This design was run with modified .lib files in place of the original ASAP7 PDK's. Gate delays, capacitances and power were changed (see the excerpt below), so these are not the results of the original ASAP7. The PDK's .lef, .gds and wire RC files are unchanged.

**src/rtl/serial_subtractor_4bit.sv**
```systemverilog
// serial_subtractor_4bit
//
// Bit-serial unsigned subtractor: computes Diff = (A - B - Bin) mod 2^WIDTH
// and Bout = (A < B + Bin), one bit per clock, LSB first.
// Each operation takes WIDTH SHIFT cycles followed by a single DONE cycle.
//
// Ports
//   clk   in   1      rising-edge clock
//   rst   in   1      asynchronous active-high reset
//   start in   1      begin a subtraction (honoured only in IDLE)
//   A     in   WIDTH  minuend, captured on an accepted start
//   B     in   WIDTH  subtrahend, captured on an accepted start
//   Bin   in   1      borrow-in, captured on an accepted start
//   busy  out  1      high while bits are being processed
//   done  out  1      one-cycle pulse when Diff/Bout are updated
//   Diff  out  WIDTH  registered difference
//   Bout  out  1      registered borrow-out
module serial_subtractor_4bit #(
  parameter int WIDTH = 4
) (
  input  logic             clk,
  input  logic             rst,
  input  logic             start,
  input  logic [WIDTH-1:0] A,
  input  logic [WIDTH-1:0] B,
  input  logic             Bin,
  output logic             busy,
  output logic             done,
  output logic [WIDTH-1:0] Diff,
  output logic             Bout
);

  localparam int CNT_W = $clog2(WIDTH) + 1;
  localparam logic [CNT_W-1:0] LAST_BIT = CNT_W'(WIDTH - 1);

  typedef enum logic [1:0] {
    IDLE  = 2'd0,
    SHIFT = 2'd1,
    DONE  = 2'd2
  } state_t;

  state_t           state_q;
  logic [WIDTH-1:0] a_q;
  logic [WIDTH-1:0] b_q;
  logic [WIDTH-1:0] res_q;
  logic             br_q;
  logic [CNT_W-1:0] cnt_q;

  logic             d_d;
  logic             br_d;
  logic [WIDTH-1:0] res_d;

  function automatic logic diff_bit(input logic a, input logic b, input logic br);
    return a ^ b ^ br;
  endfunction

  function automatic logic borrow_bit(input logic a, input logic b, input logic br);
    return (~a & b) | (~(a ^ b) & br);
  endfunction

  // Full-subtractor stage on the current LSBs; the new difference bit
  // enters at the MSB so that after WIDTH shifts bit 0 sits at res[0].
  always_comb begin
    d_d   = diff_bit(a_q[0], b_q[0], br_q);
    br_d  = borrow_bit(a_q[0], b_q[0], br_q);
    res_d = {d_d, res_q[WIDTH-1:1]};
  end

  always_ff @(posedge clk or posedge rst) begin
    if (rst) begin
      state_q <= IDLE;
      a_q     <= '0;
      b_q     <= '0;
      res_q   <= '0;
      br_q    <= 1'b0;
      cnt_q   <= '0;
      busy    <= 1'b0;
      done    <= 1'b0;
      Diff    <= '0;
      Bout    <= 1'b0;
    end else begin
      case (state_q)
        IDLE: begin
          done <= 1'b0;
          if (start) begin
            a_q     <= A;
            b_q     <= B;
            br_q    <= Bin;
            res_q   <= '0;
            cnt_q   <= '0;
            busy    <= 1'b1;
            state_q <= SHIFT;
          end
        end

        SHIFT: begin
          a_q   <= a_q >> 1;
          b_q   <= b_q >> 1;
          br_q  <= br_d;
          res_q <= res_d;
          cnt_q <= cnt_q + 1'b1;
          // Outputs are loaded only here, so partial results never escape.
          if (cnt_q == LAST_BIT) begin
            Diff    <= res_d;
            Bout    <= br_d;
            busy    <= 1'b0;
            done    <= 1'b1;
            state_q <= DONE;
          end
        end

        DONE: begin
          done    <= 1'b0;
          state_q <= IDLE;
        end

        default: begin
          busy    <= 1'b0;
          done    <= 1'b0;
          state_q <= IDLE;
        end
      endcase
    end
  end

endmodule

```
**config.mk**
```make
export PLATFORM = asap7
export DESIGN_NAME = serial_subtractor_4bit
export DESIGN_NICKNAME = d
export VERILOG_FILES = /design/src/rtl/serial_subtractor_4bit.sv
export SDC_FILE = /design/constraint.sdc
export NUM_CORES = 1
export LEC_CHECK = 0
export ABC_CLOCK_PERIOD_IN_PS = 540
export BUFFER_PORTS_ARGS = -buffer_cell BUFx2_ASAP7_75t_R
export CORE_ASPECT_RATIO = 0.9
export CORE_MARGIN = 0.5
export CORE_UTILIZATION = 35
export CORNER = WC
export DETAILED_ROUTE_END_ITERATION = 8
export PLACE_DENSITY = 0.63
export SLEW_MARGIN = 20
export SYNTH_ARGS = -nofsm -noshare
export SYNTH_HDL_FRONTEND = slang
export SYNTH_SLANG_ARGS = --single-unit
export WC_NLDM_LIB_FILES = /design/modified/asap7sc7p5t_AO_RVT_SS_nldm_211120.lib /design/modified/asap7sc7p5t_INVBUF_RVT_SS_nldm_220122.lib /design/modified/asap7sc7p5t_OA_RVT_SS_nldm_211120.lib /design/modified/asap7sc7p5t_SIMPLE_RVT_SS_nldm_211120.lib /design/modified/asap7sc7p5t_SEQ_RVT_SS_nldm_220123.lib
```
**constraint.sdc**
```tcl
# times in ps, capacitances in fF
create_clock -name clk -period 540 [get_ports clk]
set_input_delay 27 -clock clk [delete_from_list [all_inputs] [get_ports clk]]
set_output_delay 27 -clock clk [all_outputs]
set_load 10 [all_outputs]
```
**asap7_excerpts/config.mk**
```make
# Some lines of asap7/config.mk
# The design's config.mk overrides what is set with ?=.
export DONT_USE_CELLS          = *x1p*_ASAP7* *xp*_ASAP7*
export DONT_USE_CELLS          += SDF* ICG*
export PLACE_DENSITY ?= 0.60
export MIN_ROUTING_LAYER       ?= M2
export MIN_CLK_ROUTING_LAYER   ?= M4
export MAX_ROUTING_LAYER       ?= M7
```
**asap7_excerpts/tech.lef**
```lef
# Some lines of asap7/lef/asap7_tech_1x_201209.lef
LAYER M1
  TYPE ROUTING ;
  DIRECTION VERTICAL ;
  PITCH 0.036 ;
  WIDTH 0.018 ;
END M1
LAYER M2
  TYPE ROUTING ;
  DIRECTION HORIZONTAL ;
  WIDTH 0.018 ;
  PITCH 0.045 0.036 ;
END M2
LAYER M3
  TYPE ROUTING ;
  DIRECTION VERTICAL ;
  PITCH 0.036 ;
  WIDTH 0.018 ;
END M3
LAYER M4
  TYPE ROUTING ;
  DIRECTION HORIZONTAL ;
  PITCH 0.048 ;
  WIDTH 0.024 ;
END M4
LAYER M5
  TYPE ROUTING ;
  DIRECTION VERTICAL ;
  PITCH 0.048 ;
  WIDTH 0.024 ;
END M5
LAYER M6
  TYPE ROUTING ;
  DIRECTION HORIZONTAL ;
  PITCH 0.064 ;
  WIDTH 0.032 ;
END M6
LAYER M7
  TYPE ROUTING ;
  DIRECTION VERTICAL ;
  PITCH 0.064 ;
  WIDTH 0.032 ;
  TYPE ROUTING ;
  DIRECTION VERTICAL ;
END M7
# Some lines of asap7/lef/asap7sc7p5t_28_R_1x_220121a.lef
SITE asap7sc7p5t
  CLASS CORE ;
  SIZE 0.054 BY 0.270 ;
END asap7sc7p5t
```
**asap7_excerpts/setRC.tcl**
```tcl
# Some lines of asap7/setRC.tcl
# kohm/um and fF/um, for estimates until the routed wires are extracted.
set_layer_rc -layer M2 -resistance 4.62311E-02 -capacitance 1.84542E-01
set_layer_rc -layer M3 -resistance 3.63251E-02 -capacitance 1.53955E-01
set_layer_rc -layer M4 -resistance 2.03083E-02 -capacitance 1.89434E-01
set_layer_rc -layer M5 -resistance 1.93005E-02 -capacitance 1.71593E-01
set_layer_rc -layer M6 -resistance 1.18619E-02 -capacitance 1.76146E-01
set_layer_rc -layer M7 -resistance 1.25311E-02 -capacitance 1.47030E-01
set_wire_rc -signal -resistance 3.23151E-02 -capacitance 1.73323E-01
set_wire_rc -clock -resistance 5.13971E-02 -capacitance 1.44549E-01
```
**asap7_excerpts/modified/cells.lib**
```liberty
/* modified .lib (not the original values) */
/* Excerpt of the modified library that the flow read. Cells: for some kinds of gate, the type with
   the most instances after synthesis. It also covers part of the worst setup path after synthesis.
   Delay tables are given for some arcs of that path, cut to the rows and columns near its slews and
   loads. Where several tables fit an arc's edges, the slowest sets its delay; tables that set no
   delay on this path are left out. Further tables are examples, with their first few index points
   only. All files have the units and conditions of the first. Other cells, attributes and tables
   are omitted. */
/* /design/modified/asap7sc7p5t_AO_RVT_SS_nldm_211120.lib (modified) */
library (asap7sc7p5t_AO_RVT_SS_nldm_211120) {
  delay_model : table_lookup;
  capacitive_load_unit (1,ff);
  leakage_power_unit : "1pW";
  time_unit : "1ps";
  voltage_unit : "1V";
  nom_voltage : 0.63;
  lu_table_template (delay_template_7x7_x1) {
    variable_1 : input_net_transition;
    variable_2 : total_output_net_capacitance;
  }
  power_lut_template (power_template_7x7_x1) {
    variable_1 : input_transition_time;
    variable_2 : total_output_net_capacitance;
  }
  cell (AOI21x1_ASAP7_75t_R) {
    area : 0.11664;
    leakage_power () {
      value : 922.473;
    }
    pin (Y) {
      direction : output;
      function : "(!A1 * !B) + (!A2 * !B)";
      timing () {
        related_pin : "A1";
        timing_sense : negative_unate;
        timing_type : combinational;
        cell_rise (delay_template_7x7_x1) {
          index_1 ("5, 10");
          index_2 ("0.36, 0.72, 1.44");
          values ( \
            "19.1508, 23.0593, 30.5849", \
            "21.0411, 24.9781, 32.6126" \
          );
        }
      }
      internal_power () {
        related_pin : "B";
        when : "(!A1 * !A2)";
        rise_power (power_template_7x7_x1) {
          index_1 ("5, 10, 20");
          index_2 ("0.36, 0.72");
          values ( \
            "0.333082, 0.337161", \
            "0.327342, 0.329505", \
            "0.320717, 0.322847" \
          );
        }
      }
    }
    pin (A1) {
      direction : input;
      capacitance : 1.21475;
    }
    pin (A2) {
      direction : input;
      capacitance : 1.04472;
    }
    pin (B) {
      direction : input;
      capacitance : 1.25829;
    }
  }
}
/* /design/modified/asap7sc7p5t_INVBUF_RVT_SS_nldm_220122.lib (modified) */
library (asap7sc7p5t_INVBUF_RVT_SS_nldm_211120) {
  lu_table_template (delay_template_7x7_x1) {
    variable_1 : input_net_transition;
    variable_2 : total_output_net_capacitance;
  }
  power_lut_template (power_template_7x7_x1) {
    variable_1 : input_transition_time;
    variable_2 : total_output_net_capacitance;
  }
  cell (BUFx2_ASAP7_75t_R) {
    area : 0.0729;
    pin (Y) {
      direction : output;
      function : "A";
      timing () {
        related_pin : "A";
        timing_sense : positive_unate;
        timing_type : combinational;
        cell_rise (delay_template_7x7_x1) {
          index_1 ("10, 20, 40");
          index_2 ("1.44, 2.88");
          values ( \
            "40.2454, 48.3872", \
            "45.7424, 53.8107", \
            "56.1541, 64.2537" \
          );
        }
      }
    }
    pin (A) {
      direction : input;
      capacitance : 0.531825;
    }
  }
  cell (BUFx3_ASAP7_75t_R) {
    area : 0.08748;
    leakage_power () {
      value : 1782.18;
    }
    pin (Y) {
      direction : output;
      function : "A";
    }
    pin (A) {
      direction : input;
      capacitance : 0.617092;
    }
  }
  cell (INVx1_ASAP7_75t_R) {
    area : 0.04374;
    leakage_power () {
      value : 615.227;
    }
    pin (Y) {
      direction : output;
      function : "!A";
      timing () {
        related_pin : "A";
        timing_sense : negative_unate;
        timing_type : combinational;
        cell_rise (delay_template_7x7_x1) {
          index_1 ("20, 40, 80");
          index_2 ("1.44, 2.88");
          values ( \
            "27.4395, 40.1624", \
            "36.7519, 50.5609", \
            "49.3221, 68.3959" \
          );
        }
      }
      internal_power () {
        related_pin : "A";
        rise_power (power_template_7x7_x1) {
          index_1 ("5, 10, 20");
          index_2 ("0.72, 1.44");
          values ( \
            "0.097796, 0.0993057", \
            "0.0950004, 0.0971522", \
            "0.091797, 0.0932848" \
          );
        }
      }
    }
    pin (A) {
      direction : input;
      capacitance : 0.682944;
    }
  }
}
/* /design/modified/asap7sc7p5t_OA_RVT_SS_nldm_211120.lib (modified) */
library (asap7sc7p5t_OA_RVT_SS_nldm_211120) {
  lu_table_template (delay_template_7x7_x1) {
    variable_1 : input_net_transition;
    variable_2 : total_output_net_capacitance;
  }
  cell (OA21x2_ASAP7_75t_R) {
    area : 0.10206;
    leakage_power () {
      value : 1796.89;
    }
    pin (Y) {
      direction : output;
      function : "(A1 * B) + (A2 * B)";
      timing () {
        related_pin : "B";
        timing_sense : positive_unate;
        timing_type : combinational;
        when : "(A1 * !A2)";
        cell_rise (delay_template_7x7_x1) {
          index_1 ("20, 40, 80");
          index_2 ("1.44, 2.88");
          values ( \
            "36.6475, 42.6731", \
            "41.795, 47.817", \
            "50.3793, 56.5768" \
          );
        }
      }
    }
    pin (A1) {
      direction : input;
      capacitance : 0.395014;
    }
    pin (A2) {
      direction : input;
      capacitance : 0.418051;
    }
    pin (B) {
      direction : input;
      capacitance : 0.409338;
    }
  }
}
/* /design/modified/asap7sc7p5t_SIMPLE_RVT_SS_nldm_211120.lib (modified) */
library (asap7sc7p5t_SIMPLE_RVT_SS_nldm_211120) {
  lu_table_template (delay_template_7x7_x1) {
    variable_1 : input_net_transition;
    variable_2 : total_output_net_capacitance;
  }
  cell (AND2x2_ASAP7_75t_R) {
    area : 0.08748;
    leakage_power () {
      value : 1693.85;
    }
    pin (Y) {
      direction : output;
      function : "(A * B)";
      timing () {
        related_pin : "A";
        timing_sense : positive_unate;
        timing_type : combinational;
        cell_rise (delay_template_7x7_x1) {
          index_1 ("5, 10, 20");
          index_2 ("1.44, 2.88");
          values ( \
            "33.148, 39.7945", \
            "34.8184, 41.4616", \
            "37.8871, 44.5096" \
          );
        }
      }
    }
    pin (A) {
      direction : input;
      capacitance : 0.344572;
    }
    pin (B) {
      direction : input;
      capacitance : 0.377599;
    }
  }
  cell (FAx1_ASAP7_75t_R) {
    area : 0.20412;
    leakage_power () {
      value : 2557.92;
    }
    pin (CON) {
      direction : output;
      function : "(!A * !B) + (!A * !CI) + (!B * !CI)";
      timing () {
        related_pin : "B";
        timing_sense : negative_unate;
        timing_type : combinational;
        when : "(A * !CI)";
        cell_fall (delay_template_7x7_x1) {
          index_1 ("40, 80, 160");
          index_2 ("0.72, 1.44");
          values ( \
            "46.721, 55.9729", \
            "61.6516, 73.4818", \
            "81.5205, 97.5993" \
          );
        }
      }
    }
    pin (SN) {
      direction : output;
      function : "(A * B * !CI) + (A * !B * CI) + (!A * B * CI) + (!A * !B * !CI)";
    }
    pin (A) {
      direction : input;
      capacitance : 1.68142;
    }
    pin (B) {
      direction : input;
      capacitance : 1.83977;
    }
    pin (CI) {
      direction : input;
      capacitance : 1.3961;
    }
  }
  cell (NAND2x1_ASAP7_75t_R) {
    area : 0.08748;
    leakage_power () {
      value : 571.144;
    }
    pin (Y) {
      direction : output;
      function : "(!A) + (!B)";
      timing () {
        related_pin : "A";
        timing_sense : negative_unate;
        timing_type : combinational;
        cell_rise (delay_template_7x7_x1) {
          index_1 ("5, 10, 20");
          index_2 ("0.72, 1.44, 2.88");
          values ( \
            "20.0779, 26.4444, 38.909", \
            "22.2834, 28.7045, 41.2208", \
            "27.0285, 33.4107, 45.9274" \
          );
        }
      }
    }
    pin (A) {
      direction : input;
      capacitance : 0.980393;
    }
    pin (B) {
      direction : input;
      capacitance : 0.979911;
    }
  }
  cell (NOR2x1_ASAP7_75t_R) {
    area : 0.08748;
    leakage_power () {
      value : 1122.6;
    }
    pin (Y) {
      direction : output;
      function : "(!A * !B)";
      timing () {
        related_pin : "A";
        timing_sense : negative_unate;
        timing_type : combinational;
        cell_rise (delay_template_7x7_x1) {
          index_1 ("5, 10");
          index_2 ("0.72, 1.44");
          values ( \
            "22.451, 29.9376", \
            "25.0786, 32.6209" \
          );
        }
      }
    }
    pin (A) {
      direction : input;
      capacitance : 0.959009;
    }
    pin (B) {
      direction : input;
      capacitance : 0.974767;
    }
  }
  cell (OR3x1_ASAP7_75t_R) {
    area : 0.08748;
    leakage_power () {
      value : 841.218;
    }
    pin (Y) {
      direction : output;
      function : "(A) + (B) + (C)";
      timing () {
        related_pin : "A";
        timing_sense : positive_unate;
        timing_type : combinational;
        cell_rise (delay_template_7x7_x1) {
          index_1 ("40, 80, 160, 320");
          index_2 ("0.72, 1.44");
          values ( \
            "43.5959, 50.7699", \
            "54.1791, 61.4851", \
            "68.2687, 75.8159", \
            "85.8081, 94.0495" \
          );
        }
      }
    }
    pin (A) {
      direction : input;
      capacitance : 0.477786;
    }
    pin (B) {
      direction : input;
      capacitance : 0.444486;
    }
    pin (C) {
      direction : input;
      capacitance : 0.444939;
    }
  }
  cell (TIEHIx1_ASAP7_75t_R) {
    area : 0.04374;
    leakage_power () {
      value : 0.82382;
    }
    pin (H) {
      direction : output;
      function : "1";
    }
  }
}
/* /design/modified/asap7sc7p5t_SEQ_RVT_SS_nldm_220123.lib (modified) */
library (asap7sc7p5t_SEQ_RVT_SS_nldm_220123) {
  lu_table_template (delay_template_7x7) {
    variable_1 : input_net_transition;
    variable_2 : total_output_net_capacitance;
  }
  power_lut_template (passive_power_template_7x1) {
    variable_1 : input_transition_time;
  }
  cell (DFFASRHQNx1_ASAP7_75t_R) {
    area : 0.37908;
    leakage_power () {
      value : 1761.93;
    }
    pin (QN) {
      direction : output;
      function : "IQN";
      timing () {
        related_pin : "CLK";
        timing_sense : non_unate;
        timing_type : rising_edge;
        cell_fall (delay_template_7x7) {
          index_1 ("5, 10, 20");
          index_2 ("1.44, 2.88, 5.76");
          values ( \
            "107.638, 124.673, 149.333", \
            "109.862, 126.9, 151.543", \
            "114.276, 131.32, 155.974" \
          );
        }
      }
    }
    pin (CLK) {
      direction : input;
      capacitance : 0.451341;
      internal_power () {
        when : "(!D * !RESETN * !SETN * !QN)";
        rise_power (passive_power_template_7x1) {
          index_1 ("5, 10");
          values ( \
            "0.2059, 0.204375" \
          );
        }
      }
    }
    pin (D) {
      direction : input;
      capacitance : 0.548923;
    }
    pin (RESETN) {
      direction : input;
      capacitance : 0.732186;
    }
    pin (SETN) {
      direction : input;
      capacitance : 1.06747;
    }
    ff (IQN,IQNN) {
      clear : "!SETN";
      clocked_on : "CLK";
      next_state : "!D";
      preset : "!RESETN";
    }
  }
}
```
# results with the modified .lib
* Cells and area after synthesis, for the excerpt's cell types
** Cells by type
- DFFASRHQNx1 :: count 24, area 9.098 um^2
- INVx1 :: count 24, area 1.050 um^2
- AOI21x1 :: count 8, area 0.933 um^2
- OA21x2 :: count 8, area 0.816 um^2
- OR3x1 :: count 8, area 0.700 um^2
- NAND2x1 :: count 6, area 0.525 um^2
- BUFx3 :: count 5, area 0.437 um^2
- AND2x2 :: count 2, area 0.175 um^2
- BUFx2 :: count 2, area 0.146 um^2
- FAx1 :: count 1, area 0.204 um^2
- NOR2x1 :: count 1, area 0.087 um^2
- TIEHIx1 :: count 1, area 0.044 um^2
- types not in the excerpt (15) :: count 31, area 3.660 um^2
- total :: count 121, area 17.875 um^2

* Cell delays on the worst setup path before layout
Ideal clock, no wire load.
** Launch
- Path kind :: flip-flop to flip-flop
- Clock arrival at the launching flip-flop :: 0.0 ps
** Arcs
- DFFASRHQNx1 :: timing arc CLK to QN, edges rise to fall, input transition 0.0 ps, output load 1.90 fF, arc delay 110.8 ps
- INVx1 :: timing arc A to Y, edges fall to rise, input transition 59.6 ps, output load 1.84 fF, arc delay 47.5 ps
- FAx1 :: timing arc B to CON, edges rise to fall, input transition 57.5 ps, output load 1.39 fF, arc delay 62.9 ps
- FAx1 :: timing arc CON to SN, edges fall to rise, input transition 74.0 ps, output load 0.93 fF, arc delay 52.2 ps
- OR3x1 :: timing arc A to Y, edges rise to rise, input transition 102.5 ps, output load 0.41 fF, arc delay 55.0 ps
- OA21x2 :: timing arc B to Y, edges rise to rise, input transition 20.4 ps, output load 0.53 fF, arc delay 33.0 ps
- BUFx2 :: timing arc A to Y, edges rise to rise, input transition 21.1 ps, output load 0.55 fF, arc delay 41.3 ps
** End of the path
- Arrival time :: 402.6 ps
- Data required time :: 498.0 ps
- Path slack :: 95.3 ps

# results with the modified .lib
==> impl_metrics.tcl <==
set metrics [dict create \
    outcome "completed" \
    p_comb_frac 0.568 \
    slew_headroom 0.286 \
    p_int_uw 159 \
    wl_m4_um 20 \
    yosysSeqAreaShare 0.509 \
    place_area_um2 20.7 \
    finalHoldViolations 0 \
    synth_area_um2 17.9 \
    place_ws_ps 77.4 \
    worstMarginPinSlew_ps 228 \
    setup_viol 0 \
    synth_cell_types 27 \
    vias_per_cell 5.50 \
    timing.setup.tns_ps 0 \
    avgSynthCellArea_um2 0.148 \
    die_h_um 7.78 \
    drt_iter0_markers 23 \
    rsz0062_at_grt "no" \
    clock_latency_ps 119 \
    gr-total-overflow 0 \
    p_sw_uw 97.8 \
    path_clk_slew_ps 101 \
    antenna_cells 0 \
    ys_ff_latch 24 \
    cts_buffers 3 \
    worst_ep_arrival_time_ps 564 \
    p_total_uw 257 \
    wl_um 294 \
    yosysWarnings 1 \
    end_kind "register" \
    coreArea_um2 48.3 \
    finalNetCount 184 \
    maxSlewViolCount 0 \
    portBuffers 18 \
    crit_required_ps 634 \
    worstSetupPathType "reg -> reg" \
    grt_pass1_vias 1093 \
    place_congestion 0.478 \
    final_util 0.455 \
    nFillCells 260 \
    seq_area_um2 9.10 \
    max_freq_ghz 2.13 \
    rows 24 \
    cp_max_fo 9 \
    grt_pass1_wl_um 481 \
    clock_skew_ps 10.6 \
    seq_power_share 0.322 \
    clock_path_buffers 2 \
    post-route-min-period_ps 469 \
    ctsResizeCount 0 \
    p_leak_nw 106 \
    firstDrtPassIters 2 \
    swShare 0.380 \
    vias 1199 \
    grt_max_degree 25 \
    ant_nets 0 \
    drc 0 \
    grtUsageTotal 0.0588 \
    chipWidth_um 8.53 \
    wire_per_inst_um 1.35 \
    area_delta_synth_final_pct 22.8 \
    dp_hpwl_um 212 \
    drive_above_1_share 0.365 \
    start_kind "register" \
    fin_ws_ps 70.7 \
    start_util 0.370 \
    netlist_instances 121 \
    die_area_um2 66.4 \
    finish.instance_area_um2 22.0 \
    io_pins 19 \
    min_period_over_period 0.869 \
    cts_setup_buffers 0 \
    routed-wl-m3_um 148 \
    cts_max_level 1 \
    clock_sinks 24 \
    root_buffer "BUFx2" \
    max_cap_viol_count 0 \
    ir_drop_mv 2.28 \
    hold_class "in -> reg" \
    multiInputGateArea_um2 6.42 \
    clkPwrFrac 0.111 \
    tritoncts "done" \
    wl_m2_um 119 \
    power_density_nw_per_um2 11700 \
]
cell usage after synthesis, drive strengths merged:
| cell type | number | area share |
|---|---|---|
| BUF | 11 | 0.064 |
| OR2 | 1 | 0.0049 |
| OR3 | 8 | 0.039 |
| AO22 | 5 | 0.037 |
| NAND2 | 6 | 0.029 |
| OA21 | 8 | 0.046 |
| OA211 | 7 | 0.046 |
| AND4 | 1 | 0.0065 |
| AND2 | 3 | 0.018 |
| AO21 | 3 | 0.015 |
| AO32 | 2 | 0.013 |
| OR4 | 1 | 0.0065 |
| DFFASRHQN | 24 | 0.51 |
| FA | 1 | 0.011 |
| NOR2 | 1 | 0.0049 |
| INV | 26 | 0.066 |
| OAI22 | 3 | 0.024 |
| AND3 | 1 | 0.0049 |
| AOI21 | 8 | 0.052 |
| TIEHI | 1 | 0.0024 |
metrics by stage:
stage / instances / hold slack (ps)
floorplan: 144 / 72.3
global placement: 202 / 102
detailed placement: 202 / 105
CTS: 218 / 3.84
global route: 218 / 2.08
finish: 218 / 3.73
power by group through the flow:
stage          clock network (mW)  registers (mW)  logic, mW
6_report                   0.0285          0.0828      0.146
2_1_floorplan                   0          0.0821      0.148
3_3_place_gp                    0          0.0836      0.144
5_1_grt                    0.0295          0.0843      0.152
4_1_cts                    0.0285          0.0830      0.147
3_5_place_dp                    0          0.0841      0.145
sequential cells by signal, summed over array words and instances (netlist names):
| register | cells |
|---|---|
| busy | 1 |
| a_q | 4 |
| b_q | 4 |
| cnt_q | 3 |
| res_q | 3 |
| Bout | 1 |
| br_q | 1 |
| Diff | 4 |
| state_q | 2 |
| done | 1 |
final timing paths:
kind / start / to / slack, ps / cells past startpoint
setup / recovery: state_q[0] / a_q[2] / 71 / 4
hold / removal: start / cnt_q[2] / 4 / 4
setup reg to reg: state_q[0] / a_q[2] / 71 / 4
hold reg to reg: res_q[1] / res_q[1] / 104 / 1
max in group asynchronous: rst / a_q[3] / 435 / 4
min in group asynchronous: rst / a_q[0] / 38 / 4
logic make-up after synthesis:
kind of cell               Yosys count  share of synthesized area
and+or+nand+nor                     22                      0.114
AOI/OAI and AO/OA                   36                      0.233
adders and majority gates            1                     0.0114
buffers and inverters               37                      0.130
DFF                                 24                      0.509
other                                1                    0.00245
critical path, stage by stage (launching register included):
cell and delay, ps:
DFFASRHQNx1 186, BUFx2 98, OR3x1 68, OA211x2 60
AOI21x1 32
what timing repair did:
| action | 4_1_cts | 5_1_grt |
|---|---|---|
| hold buffers | 12 | 0 |
| endpoints found under the setup margin | 0 | 0 |
| hold endpoints to repair | 37 | 0 |
cell type report:
cell class                      count  share of cell area
Tie cell                           24              0.0478
Inverter                           26              0.0544
Sequential cell                    24               0.414
Tap cell                           48              0.0637
Clock buffer                        4              0.0179
Timing Repair Buffer               33               0.110
Multi-Input combinational cell     59               0.292
per-layer routing:
layer  share of wire  vias up  global-route usage
M5             0.020        0             0.00738
M7                 0        -                   0
M3              0.50       55               0.117
M1                 -      464                   -
M6                 0        0                   0
M2              0.40      671               0.139
M4             0.068        9              0.0215
layout by cell type (no fill, tap or decap):
cell type,synthesis,final
OR3x1,8,8
OR4x2,1,1
AO32x1,2,2
NOR2x1,1,1
AND2x2,2,2
TIEHIx1,1,24
INVx2,1,2
INVx3,1,1
OAI22x1,3,3
OA21x2,8,8
FAx1,1,1
AOI21x1,8,8
OR2x2,1,1
NAND2x1,6,6
INVx1,24,23
AO21x1,2,2
OA211x2,7,7
AO21x2,1,1
AND2x4,1,1
BUFx8,0,1
DFFASRHQNx1,24,24
AND3x1,1,1
AND4x2,1,1
AO22x1,5,5
BUFx2,2,36
(Power assumes the default switching activity.)
